===== src/rtl/risc_pkg.sv =====
// ----------------------------------------------------------------------------
// risc_pkg: shared ALU operation encoding, RV32I opcodes and issue-stage types.
// Rev 1.0
// ----------------------------------------------------------------------------
`default_nettype none

package risc_pkg;

    localparam int XLEN = 32;

    typedef enum logic [3:0] {
        ALU_ADD  = 4'd0,
        ALU_SUB  = 4'd1,
        ALU_SLL  = 4'd2,
        ALU_SLT  = 4'd3,
        ALU_SLTU = 4'd4,
        ALU_XOR  = 4'd5,
        ALU_SRL  = 4'd6,
        ALU_SRA  = 4'd7,
        ALU_OR   = 4'd8,
        ALU_AND  = 4'd9
    } alu_op_t;

    localparam logic [6:0] OPC_OP     = 7'b0110011;
    localparam logic [6:0] OPC_OP_IMM = 7'b0010011;
    localparam logic [6:0] OPC_LUI    = 7'b0110111;
    localparam logic [6:0] OPC_AUIPC  = 7'b0010111;
    localparam logic [6:0] OPC_LOAD   = 7'b0000011;
    localparam logic [6:0] OPC_STORE  = 7'b0100011;
    localparam logic [6:0] OPC_JAL    = 7'b1101111;
    localparam logic [6:0] OPC_JALR   = 7'b1100111;

    typedef struct packed {
        logic [XLEN-1:0] a;
        logic [XLEN-1:0] b;
        alu_op_t         op;
        logic            illegal;
    } alu_req_t;

    // funct7[5] only selects SUB when the caller allows it (OP, not OP-IMM).
    function automatic alu_op_t arith_op(input logic [2:0] funct3,
                                         input logic       funct7_5,
                                         input logic       allow_sub);
        alu_op_t op;
        case (funct3)
            3'b000:  op = (funct7_5 && allow_sub) ? ALU_SUB : ALU_ADD;
            3'b001:  op = ALU_SLL;
            3'b010:  op = ALU_SLT;
            3'b011:  op = ALU_SLTU;
            3'b100:  op = ALU_XOR;
            3'b101:  op = funct7_5 ? ALU_SRA : ALU_SRL;
            3'b110:  op = ALU_OR;
            default: op = ALU_AND;
        endcase
        return op;
    endfunction

endpackage

`default_nettype wire


===== src/rtl/alu_issue_decode.sv =====
// ----------------------------------------------------------------------------
// alu_decode: combinational RV32I field decode to ALU operands and operation.
// Rev 1.0
// ----------------------------------------------------------------------------
`default_nettype none

module alu_decode
    import risc_pkg::*;
(
    input  logic [6:0]      opcode,
    input  logic [2:0]      funct3,
    input  logic            funct7_5,
    input  logic [XLEN-1:0] pc,
    input  logic [XLEN-1:0] rs1_val,
    input  logic [XLEN-1:0] rs2_val,
    input  logic [XLEN-1:0] imm,
    output alu_req_t        req
);

    always_comb begin
        req.a       = '0;
        req.b       = '0;
        req.op      = ALU_ADD;
        req.illegal = 1'b0;
        case (opcode)
            OPC_OP: begin
                req.a  = rs1_val;
                req.b  = rs2_val;
                req.op = arith_op(funct3, funct7_5, 1'b1);
            end
            OPC_OP_IMM: begin
                req.a  = rs1_val;
                req.b  = imm;
                req.op = arith_op(funct3, funct7_5, 1'b0);
            end
            OPC_LUI: begin
                req.b = imm;
            end
            OPC_AUIPC: begin
                req.a = pc;
                req.b = imm;
            end
            OPC_LOAD, OPC_STORE: begin
                req.a = rs1_val;
                req.b = imm;
            end
            // Link value: return address is the next sequential instruction.
            OPC_JAL, OPC_JALR: begin
                req.a = pc;
                req.b = 32'd4;
            end
            default: begin
                req.illegal = 1'b1;
            end
        endcase
    end

endmodule

`default_nettype wire


===== src/rtl/alu_issue.sv =====
// ----------------------------------------------------------------------------
// alu_issue: two-stage valid/ready pipeline registering ALU inputs and result.
// Rev 1.0
// ----------------------------------------------------------------------------
`default_nettype none

module alu_issue
    import risc_pkg::*;
(
    input  logic            clk,
    input  logic            rst_n,
    input  logic            in_valid,
    output logic            in_ready,
    input  logic [6:0]      opcode,
    input  logic [2:0]      funct3,
    input  logic            funct7_5,
    input  logic [XLEN-1:0] pc,
    input  logic [XLEN-1:0] rs1_val,
    input  logic [XLEN-1:0] rs2_val,
    input  logic [XLEN-1:0] imm,
    output logic [XLEN-1:0] alu_a,
    output logic [XLEN-1:0] alu_b,
    output alu_op_t         alu_op,
    input  logic [XLEN-1:0] alu_res,
    output logic            out_valid,
    input  logic            out_ready,
    output logic [XLEN-1:0] out_res,
    output logic            out_illegal
);

    alu_req_t dec_req;
    alu_req_t s1;
    logic     s1_valid;
    logic     s1_adv;
    logic     accept;

    alu_decode u_decode (
        .opcode   (opcode),
        .funct3   (funct3),
        .funct7_5 (funct7_5),
        .pc       (pc),
        .rs1_val  (rs1_val),
        .rs2_val  (rs2_val),
        .imm      (imm),
        .req      (dec_req)
    );

    // in_ready depends on out_ready combinationally so a full pipe never bubbles.
    assign s1_adv   = s1_valid && (!out_valid || out_ready);
    assign in_ready = !s1_valid || s1_adv;
    assign accept   = in_valid && in_ready;

    always_ff @(posedge clk or negedge rst_n) begin
        if (!rst_n) begin
            s1_valid   <= 1'b0;
            s1.a       <= '0;
            s1.b       <= '0;
            s1.op      <= ALU_ADD;
            s1.illegal <= 1'b0;
        end else if (accept) begin
            s1_valid <= 1'b1;
            s1       <= dec_req;
        end else if (s1_adv) begin
            s1_valid <= 1'b0;
        end
    end

    always_ff @(posedge clk or negedge rst_n) begin
        if (!rst_n) begin
            out_valid   <= 1'b0;
            out_res     <= '0;
            out_illegal <= 1'b0;
        end else if (s1_adv) begin
            out_valid   <= 1'b1;
            out_res     <= alu_res;
            out_illegal <= s1.illegal;
        end else if (out_ready) begin
            out_valid <= 1'b0;
        end
    end

    assign alu_a  = s1.a;
    assign alu_b  = s1.b;
    assign alu_op = s1.op;

endmodule

`default_nettype wire


===== config.mk =====
export PLATFORM = asap7
export DESIGN_NAME = alu_issue
export DESIGN_NICKNAME = d
export VERILOG_FILES = /design/src/rtl/risc_pkg.sv /design/src/rtl/alu_issue_decode.sv /design/src/rtl/alu_issue.sv
export SDC_FILE = /design/constraint.sdc
export NUM_CORES = 1
export LEC_CHECK = 0
export BUFFER_PORTS_ARGS = -buffer_cell BUFx2_ASAP7_75t_R
export CAP_MARGIN = 15
export CORE_ASPECT_RATIO = 0.5
export CORE_MARGIN = 1
export CORE_UTILIZATION = 54
export CORNER = BC
export DETAILED_ROUTE_END_ITERATION = 10
export GPL_TIMING_DRIVEN = 0
export MAX_ROUTING_LAYER = M5
export PLACE_DENSITY = 0.89
export SLEW_MARGIN = 25
export SYNTH_ARGS = -nofsm -noshare
export SYNTH_HDL_FRONTEND = slang
export SYNTH_SLANG_ARGS = --single-unit
export TNS_END_PERCENT = 50

===== constraint.sdc =====
# times in ps, capacitances in fF
create_clock -name clk -period 355 [get_ports clk]
set_clock_uncertainty 20 [all_clocks]
set_input_delay 17.75 -clock clk [delete_from_list [all_inputs] [get_ports clk]]
set_output_delay 17.75 -clock clk [all_outputs]
set_load 2 [all_outputs]

==> results.json, run 1 <==
{
  "status": "did not finish",
  "haltStage": "global routing (5_1_grt)",
  "error_message": "[ERROR DPL-0033] detailed placement checks failed during check placement.",
  "yosysSeqAreaShare_pct": 46.6,
  "synth_area_leaders": "DFFASRHQNx1 (47%), AO21x1 (9.5%), BUFx2 (7.8%), INVx1 (7.3%), AOI22x1 (5.5%)",
  "syn_inst": 645,
  "grt_max_degree": 44,
  "yosysMostFrequentCell": "INVx1",
  "yosys-top-cells-count": "INVx1 (142), DFFASRHQNx1 (104), AO21x1 (92)",
  "std_cell_rows": 32,
  "port_buffers": 277,
  "clockBufferDepth": 2,
  "gp_congestion": 0.605,
  "ios": 278,
  "cts_sinks": 104,
  "synth_largest_area_cell": "DFFASRHQNx1",
  "syn_area_um2": 84.5,
  "synth_top_area_share_pct": 46.6,
  "dpl_cell_area_um2": 112,
  "die_y_um": 10.8,
  "h-tree-depth": 3,
  "synth-async-reset-ratio_pct": 100,
  "ys_warn_count": 1,
  "cts_root_buffer": "BUFx4",
  "synth.distinct_cells": 29,
  "ctsResizeCount": 0,
  "numCtsBuffers": 9,
  "ys_seq_elements": 104,
  "ys.flop_type": "DFFASRHQNx1",
  "start_util_pct": 55.4,
  "syn_area_per_cell_um2": 0.131,
  "place_hpwl_mm": 1.70,
  "die_w_um": 19.7
}
cell families after synthesis:
family | count (synthesis) | share of synthesized area [%]
buffers and inverters | 252 | 17.6
flip-flops | 104 | 46.6
AND/OR/NAND/NOR | 102 | 11.2
other | 1 | 0.0517
AO/OA/AOI/OAI | 186 | 24.5
through the flow:
step	cells	hold slack, ps	setup slack [ps]	util, %
2_1_floorplan	748	-19.2	163	-
3_3_place_gp	1089	9.34	149	72.8
3_5_place_dp	1091	2.29	146	73.3
4_1_cts	1331	-40.1	128	85.3
timing repair:
| action | in CTS |
|---|---|
| hold buffers | 224 |
| setup buffers | 0 |
| hold endpoints to repair | 164 |
==> run 2, diff against run 1 <==
--- a/config.mk
+++ b/config.mk
@@ -7,14 +7,12 @@
 export LEC_CHECK = 0
 export BUFFER_PORTS_ARGS = -buffer_cell BUFx2_ASAP7_75t_R
 export CAP_MARGIN = 15
-export CORE_ASPECT_RATIO = 0.5
 export CORE_MARGIN = 1
-export CORE_UTILIZATION = 54
+export CORE_UTILIZATION = 40
 export CORNER = BC
 export DETAILED_ROUTE_END_ITERATION = 10
 export GPL_TIMING_DRIVEN = 0
-export MAX_ROUTING_LAYER = M5
-export PLACE_DENSITY = 0.89
+export PLACE_DENSITY_LB_ADDON = 0.15
 export SLEW_MARGIN = 25
 export SYNTH_ARGS = -nofsm -noshare
 export SYNTH_HDL_FRONTEND = slang
==> run 2 against run 1 <==
  * The flow now finishes, with violations (hold timing)
  * Synthesized cell count unchanged
  * Area after synthesis unchanged
==> results.json, run 2 <==
{
  "slew_headroom_pct": 67.2,
  "ys_seq_elements": 104,
  "cts_tree": "done",
  "synth_area_leaders": "DFFASRHQNx1 (47%), AO21x1 (9.5%), BUFx2 (7.8%), INVx1 (7.3%), AOI22x1 (5.5%)",
  "grt_max_degree": 41,
  "worst_slew_pin_slew_ps": 105,
  "place_hpwl_mm": 1.73,
  "core-area_um2": 207,
  "routed_wl_mm": 2.82,
  "max_cap_violations": 0,
  "synth_largest_area_cell": "DFFASRHQNx1",
  "m4WireLength_um": 320,
  "syn_area_um2": 84.5,
  "ios": 278,
  "wl_m3_mm": 1.39,
  "min_path_type": "input port to register",
  "start_kind": "register",
  "clk_latency_ps": 50,
  "drt-pass1-iter-count": 4,
  "dieArea_um2": 274,
  "routedWlPerCell_um": 1.70,
  "drt-m2-wl_um": 934,
  "gp_congestion": 0.554,
  "holdPathEnd": "alu_b[27]$_DFFE_PN0P_",
  "ir_drop_mv": 3.80,
  "worstPathMaxFanout": 10,
  "std_cell_rows": 53,
  "status": "complete, but fails checks",
  "ys_warn_count": 1,
  "worstRegToRegCells": 8,
  "setup-tns-final_ps": 0,
  "die_y_um": 16.5,
  "min_path_cells": 4,
  "drtIter0Drc": 182,
  "clockBufferDepth": 2,
  "layout_common_cells": "BUFx2 (875), INVx1 (142), DFFASRHQNx1 (104), TIEHIx1 (104), AO21x1 (92)",
  "violations": "hold timing",
  "regToRegEndpoint": "alu_b[15]$_DFFE_PN0P_",
  "overflow": 0,
  "start_util_pct": 40.8,
  "crit_required_ps": 374,
  "drive_gt1_share_pct": 59.7,
  "cts_sinks": 104,
  "yosysMostFrequentCell": "INVx1",
  "cts_setup_buffers": 0,
  "hold_viol": 9,
  "n_fill_cell": 1045,
  "drv_slew": 0,
  "viasPerCell": 5.76,
  "h-tree-depth": 3,
  "cts_root_buffer": "BUFx4",
  "syn_inst": 645,
  "num_antenna_cells": 0,
  "max_freq_ghz": 4.04,
  "cp_data_arrival_time_ps": 266,
  "yosys-top-cells-count": "INVx1 (142), DFFASRHQNx1 (104), AO21x1 (92)",
  "timing.final.crit_share_pct": 69.7,
  "whs_ps": -20.3,
  "power.density_nw_per_um2": 7670,
  "ant_nets": 0,
  "drc": 0,
  "synth_top_area_share_pct": 46.6,
  "setup.worst_path.class": "register to register",
  "syn_area_per_cell_um2": 0.131,
  "rsz0062_at_grt": "false",
  "via_count": 9549,
  "p_leak_nw": 77.2,
  "synth.distinct_cells": 29,
  "grt_pass1_wl_mm": 3.77,
  "setup.worst_path.end_class": "register",
  "die_w_um": 16.5,
  "ys.flop_type": "DFFASRHQNx1",
  "setup_viol": 0,
  "rrSetupSlack_ps": 107,
  "synth-async-reset-ratio_pct": 100,
  "numCtsBuffers": 9,
  "worstReg2RegStart": "out_valid$_DFFE_PN0P_",
  "grt_use_total_pct": 10.5,
  "stdcell_count": 1658,
  "port_buffers": 277,
  "clk_pin_slew_ps": 25,
  "final_common_cell": "BUFx2",
  "worstHoldStart": "rs2_val[27]",
  "grt_pass1_vias": 7913,
  "yosysSeqAreaShare_pct": 46.6,
  "period_needed_ps": 248,
  "dp.cells": 1133,
  "syn_to_final_growth_pct": 80.2,
  "final_nets": 1722
}
-- run 2: what timing repair did --
action / in CTS / in global routing
endpoints found under the hold margin: 207 / 103
resized for setup: 0 / 0
hold buffers: 232 / 277
-- run 2: cells by family (layout without fill, tap and decap cells) --
group / count (synthesis) / after routing / share of synthesized area (%)
buf+inv: 252 / 1056 / 17.6
flops: 104 / 104 / 46.6
other cells: 1 / 104 / 0.0517
simple gates: 102 / 102 / 11.2
compound gates: 186 / 186 / 24.5
-- run 2: worst max-delay path by stage --
| stage | start | endpoint | slack, ps |
|---|---|---|---|
| 3_3_place_gp | out_valid$_DFFE_PN0P_ | alu_b[23]$_DFFE_PN0P_ | 147 |
| 2_1_floorplan | out_valid$_DFFE_PN0P_ | alu_b[23]$_DFFE_PN0P_ | 163 |
| 6_report | out_valid$_DFFE_PN0P_ | alu_b[15]$_DFFE_PN0P_ | 107 |
| 5_1_grt | out_valid$_DFFE_PN0P_ | alu_b[15]$_DFFE_PN0P_ | 101 |
| 4_1_cts | out_valid$_DFFE_PN0P_ | alu_a[16]$_DFFE_PN0P_ | 128 |
| 3_5_place_dp | out_valid$_DFFE_PN0P_ | alu_b[22]$_DFFE_PN0P_ | 147 |
-- run 2: layer usage --
layer	track usage, %	up-vias	part of all wire, %
M1	-	3725	-
M2	22.8	4923	33
M3	19.6	742	49
M4	4.28	159	11
M5	5.46	0	6.3
M6	0	0	0
M7	0	-	0
-- run 2: metrics by stage --
step | setup WS (ps) | area, um^2 | util, % | power, mW
3_5_place_dp | 147 | 113 | 54.6 | 0.750
5_1_grt | 101 | 152 | 73.6 | 1.20
6_report | 107 | 152 | 73.6 | 1.17
4_1_cts | 128 | 132 | 63.8 | 1.09
3_3_place_gp | 147 | 112 | 54.2 | 0.746
2_1_floorplan | 163 | 89.1 | - | 0.617
-- run 2: power by group --
group	internal, mW	switching [mW]
Sequential	0.380	0.0362
Combinational	0.271	0.209
Clock	0.0974	0.175
Total	0.749	0.420
-- run 2: layout make-up --
class                   instances  area (um^2)  share of cell area (%)
inverters                     143         6.30                    4.13
flip-flops and latches        104         39.4                    25.9
repair buffers                788         58.0                    38.0
multi-input cells             288         30.2                    19.8
clock inverters                 6         1.11                   0.727
tie cells                     104         4.55                    2.99
well taps                     106         3.09                    2.03
clock buffers                  10         1.15                   0.756
plain buffers                 109         8.57                    5.63
-- run 2: worst max-delay path, cell delays in order (launching register included) --
cell and delay (ps):
DFFASRHQNx1 57, OA31x2 33, BUFx3 23, BUFx2 28, AND3x1 22, BUFx2 14, AO221x1 13, BUFx2 13
BUFx2 12
Note: power is estimated with default switching activity, not from simulation.
==> run 3, diff against run 2 <==
==> constraint.sdc (replaced) <==
# times in ps, capacitances in fF
create_clock -name clk -period 200 [get_ports clk]
set_clock_uncertainty 20 [all_clocks]
set_input_delay 10 -clock clk [delete_from_list [all_inputs] [get_ports clk]]
set_output_delay 10 -clock clk [all_outputs]
set_load 2 [all_outputs]
==> run 3 against run 2 <==
  * Fmax grew 25%
  * Critical endpoint is now alu_b[24]$_DFFE_PN0P_
  * Clock power rose by 78%
  * First-iteration DRC count increased by 4.4%
  * The run still ends with hold timing unresolved
==> results.json, run 3 (synthesized netlist as in run 2, its figures left out) <==
{
  "whs_ps": -26.4,
  "min_path_type": "input port to register",
  "start_kind": "register",
  "crit_required_ps": 217,
  "drv_slew": 0,
  "setup_viol": 0,
  "num_antenna_cells": 0,
  "via_count": 9555,
  "dieArea_um2": 274,
  "design_area_um2": 153,
  "drtIter0Drc": 190,
  "clk_pin_slew_ps": 26,
  "drc": 0,
  "place_hpwl_mm": 1.73,
  "numCtsBuffers": 9,
  "power.density_nw_per_um2": 13200,
  "violations": "hold timing",
  "grt_pass1_vias": 7851,
  "final_nets": 1728,
  "h-tree-depth": 3,
  "viasPerCell": 5.74,
  "hold_viol": 72,
  "port_buffers": 277,
  "dpl_cell_area_um2": 113,
  "cts_tree": "done",
  "layout_common_cells": "BUFx2 (873), INVx1 (142), DFFASRHQNx1 (104), TIEHIx1 (104), AO21x1 (92)",
  "setup.worst_path.class": "register to register",
  "regArea_um2": 39.4,
  "routedWlPerCell_um": 1.71,
  "ant_nets": 0,
  "cts_sinks": 104,
  "n_fill_cell": 974,
  "grt_use_total_pct": 10.4,
  "finalPower_mw": 2.03,
  "final_common_cell": "BUFx2",
  "slew_headroom_pct": 64.4,
  "overflow": 0,
  "start_util_pct": 40.8,
  "timing.final.crit_share_pct": 98.7,
  "clockBufferDepth": 2,
  "drt-pass1-iter-count": 4,
  "cts_root_buffer": "BUFx4",
  "max_freq_ghz": 5.07,
  "multiInputGateArea_um2": 30.2,
  "rsz0062_at_grt": "true",
  "die_y_um": 16.5,
  "status": "complete, but fails checks",
  "gp_congestion": 0.554,
  "grt_max_degree": 41,
  "routed_wl_mm": 2.84,
  "worstPathMaxFanout": 10,
  "die_w_um": 16.5,
  "ir_drop_mv": 6.53,
  "grt_pass1_wl_mm": 3.76,
  "period_needed_ps": 197,
  "drive_gt1_share_pct": 59.9,
  "ios": 278,
  "max_cap_violations": 0,
  "p_leak_nw": 78.6,
  "core-area_um2": 207,
  "setup.worst_path.end_class": "register",
  "syn_to_final_growth_pct": 81.3,
  "clk_latency_ps": 50,
  "std_cell_rows": 53,
  "cp_data_arrival_time_ps": 214,
  "worst_slew_pin_slew_ps": 114
}
run 3: cell types whose count changed in the layout (fill, tap and decap cells not counted), sizes merged:
| cell | change |
|---|---|
| BUF | +6 |
run 3: stage by stage:
step                util (%)  hold slack, ps  worst slack (ps)  std cells  setup TNS [ps]
floorplan                  -           -26.9              7.87        748               0
global placement        54.2            2.18             -8.39       1131            -111
detailed placement      54.6           0.567             -8.18       1133           -95.3
CTS                     64.0           -44.4              1.89       1384               0
global route            74.0           -29.2             -3.85       1664           -64.5
finish                  74.0           -26.4              2.62       1664               0
run 3: worst max-delay path: stages (launching register included):
cell and delay, ps:
DFFASRHQNx1 53, OR3x1 24, BUFx3 16, NAND2x2 17, BUFx3 27, AO221x1 24
run 3: metal layers:
| metal | share of wire [%] | vias up | routed length (um) | GRT usage (%) |
|---|---|---|---|---|
| M1 | - | 3737 | - | - |
| M2 | 32 | 4877 | 906 | 23.1 |
| M3 | 51 | 769 | 1440 | 19.8 |
| M4 | 12 | 172 | 331 | 3.85 |
| M5 | 5.8 | 0 | 164 | 4.94 |
| M6 | 0 | 0 | 0 | 0 |
| M7 | 0 | - | 0 | 0 |
run 3: final timing paths:
check / slack (ps) / endpoint / startpoint / cells after the start
setup / recovery: 3 / alu_b[24]$_DFFE_PN0P_ / out_valid$_DFFE_PN0P_ / 5
hold reg to reg: 19 / alu_a[24]$_DFFE_PN0P_ / alu_a[24]$_DFFE_PN0P_ / 1
hold / removal: -26 / alu_b[17]$_DFFE_PN0P_ / rs2_val[17] / 4
max in group asynchronous: 71 / alu_b[29]$_DFFE_PN0P_ / rst_n / 7
setup reg to reg: 3 / alu_b[24]$_DFFE_PN0P_ / out_valid$_DFFE_PN0P_ / 5
min in group asynchronous: 10 / alu_a[14]$_DFFE_PN0P_ / rst_n / 6
run 3: layout make-up:
cell class / count / area share, %
tie cells: 104 / 2.97
inverters: 143 / 4.11
multi-input cells: 288 / 19.7
flip-flops and latches: 104 / 25.7
plain buffers: 109 / 5.85
clock inverters: 6 / 0.723
repair buffers: 794 / 38.1
clock buffers: 10 / 0.752
well taps: 106 / 2.02
run 3: timing repair:
action	CTS	global route
pin swaps	0	0
endpoints found under the hold margin	208	101
hold buffers	232	280
setup buffers	3	0
gates resized for setup	4	12
endpoints found under the setup margin	51	71
run 3: where the power goes:
part	leakage [nW]	internal [mW]	switching, mW	total, mW
registers	11.5	0.675	0.0641	0.739
clock network	1.47	0.173	0.310	0.483
logic	65.6	0.447	0.361	0.808
==> run 4, diff against run 3 <==
--- a/config.mk
+++ b/config.mk
@@ -12,7 +12,8 @@
 export CORNER = BC
 export DETAILED_ROUTE_END_ITERATION = 10
 export GPL_TIMING_DRIVEN = 0
-export PLACE_DENSITY_LB_ADDON = 0.15
+export PLACE_DENSITY = 0.75
+export SETUP_SLACK_MARGIN = 50.0
 export SLEW_MARGIN = 25
 export SYNTH_ARGS = -nofsm -noshare
 export SYNTH_HDL_FRONTEND = slang
==> run 4 against run 3 <==
  * Clock-buffer cell count decreased by 1
  * The flow finishes with violations (hold timing, setup timing)
  * Critical path depth is 1 lower
  * Fmax shrank 3.0%
  * Hold slack about the same
  * Final cell count grew 3.0%
  * Combinational power increased by 30%
  * Die area stayed put
  * Design area increased by 9.4%
  * Sequential cell count stayed put
  * Sequential share of layout area decreased by 2.2 points
  * Clock power shrank 5.4%
  * Sequential power grew 2%
  * Critical path type unchanged
==> results.json, run 4 (synthesized netlist as in run 2, its figures left out) <==
{
  "grt_pass1_vias": 8271,
  "crit_required_ps": 218,
  "use_m2_pct": 23.8,
  "grt_use_m4_pct": 3.73,
  "grt_max_degree": 41,
  "post-place-ws_ps": 0.778,
  "hold_viol": 65,
  "grt_pass1_wl_mm": 4.04,
  "std_cell_rows": 53,
  "start_util_pct": 40.8,
  "slew_headroom_pct": 71.6,
  "worst_slew_pin_slew_ps": 90.8,
  "dpl_cell_area_um2": 114,
  "numCtsBuffers": 9,
  "cp_data_arrival_time_ps": 221,
  "cpMaxStageDelayCell": "DFFASRHQNx1",
  "power.density_nw_per_um2": 13500,
  "setup_ws_ps": -3.49,
  "use_m3_pct": 23.1,
  "dp.cells": 1133,
  "worstPathMaxFanout": 10,
  "cts_sinks": 104,
  "setup.worst_path.class": "register to register",
  "design_area_um2": 168,
  "cts_tree": "done",
  "port_buffers": 277,
  "syn_to_final_growth_pct": 98.2,
  "num_antenna_cells": 0,
  "cp_top_family": "flip-flops",
  "min_path_type": "input port to register",
  "drt-pass1-iter-count": 6,
  "final_nets": 1778,
  "clk_latency_ps": 51,
  "gp_congestion": 0.558,
  "setup_viol": 11,
  "cp_cell_sequence": "OA31x2 > AND4x2 > BUFx6f > AO221x1",
  "postLayoutCoreUtil_pct": 80.9,
  "start_kind": "register",
  "wl_m3_mm": 2.03,
  "core-area_um2": 207,
  "viasPerCell": 6.23,
  "routedWlPerCell_um": 2.18,
  "clk_pin_slew_ps": 27,
  "slowest_delay_ps": 54,
  "drtIter0Drc": 238,
  "drc": 0,
  "violations": "hold timing, setup timing",
  "ios": 278,
  "overflow": 0,
  "rsz0062_at_grt": "true",
  "m4WireLength_um": 473,
  "clockBufferDepth": 2,
  "period_needed_ps": 203,
  "grt.busiest_layer": "M2",
  "via_count": 10700,
  "finalPower_mw": 2.26,
  "routed_wl_mm": 3.73,
  "worst-path-buf-inv": 1,
  "setup.worst_path.end_class": "register",
  "max_cap_violations": 0,
  "grt_use_total_pct": 11.4,
  "ir_drop_mv": 6.16,
  "ant_nets": 0,
  "drive_gt1_share_pct": 62.4,
  "die_w_um": 16.5,
  "die_y_um": 16.5,
  "whs_ps": -26.5,
  "setup-tns-final_ps": -19.4,
  "max_freq_ghz": 4.91,
  "h-tree-depth": 3,
  "status": "complete, but fails checks",
  "drv_slew": 0,
  "final_common_cell": "BUFx2",
  "dieArea_um2": 274,
  "cts_root_buffer": "BUFx4",
  "p_leak_nw": 94.0,
  "timing.final.crit_share_pct": 102,
  "place_hpwl_mm": 1.76,
  "layout_common_cells": "BUFx2 (715), INVx1 (139), BUFx3 (127)",
  "stdcell_count": 1714,
  "drt-m2-wl_um": 996
}
==> run 4: worst register-to-register path: stages (launching register included) <==
cell and delay [ps]:
DFFASRHQNx1 54, OA31x2 29, AND4x2 41, BUFx6f 22, AO221x1 25
==> run 4: routing by layer <==
metal	vias up	part of all wire [%]
M5	0	6.3
M2	5482	27
M3	1110	54
M1	3838	-
M6	0	0
M7	-	0
M4	242	13
==> run 4: path summary, 6_finish.rpt <==
| kind | startpoint | end | slack, ps | cells past startpoint |
|---|---|---|---|---|
| max in group asynchronous | rst_n | alu_b[11]$_DFFE_PN0P_ | 57 | 9 |
| min | rs1_val[29] | alu_a[29]$_DFFE_PN0P_ | -26 | 5 |
| min in group asynchronous | rst_n | out_res[15]$_DFFE_PN0P_ | 10 | 7 |
| min reg2reg | alu_a[29]$_DFFE_PN0P_ | alu_a[29]$_DFFE_PN0P_ | 18 | 1 |
| max | out_valid$_DFFE_PN0P_ | alu_b[31]$_DFFE_PN0P_ | -3 | 4 |
| max reg2reg | out_valid$_DFFE_PN0P_ | alu_b[31]$_DFFE_PN0P_ | -3 | 4 |
==> run 4: timing repair <==
action	in CTS	in global routing
hold endpoints to repair	168	105
setup endpoints to repair	205	238
setup buffers	11	17
gates resized for setup	77	258
gates cloned	11	3
hold buffers	237	286
pin swaps	16	21
==> run 4: layout make-up <==
cell class / instances / area, um^2
multi-input combinational: 289 / 31.3
timing repair buffer: 843 / 68.9
sequential: 104 / 39.4
inverter: 143 / 6.34
buffer: 109 / 11.7
clock buffer: 9 / 0.919
clock inverter: 7 / 1.39
tap: 106 / 3.09
tie: 104 / 4.55
fill: 699 / 39.5
==> run 4: power breakdown <==
group / total [mW] / internal, mW / switching [mW] / leakage (nW)
Sequential: 0.751 / 0.675 / 0.0758 / 11.5
Combinational: 1.05 / 0.618 / 0.437 / 81.2
Clock: 0.457 / 0.142 / 0.315 / 1.29
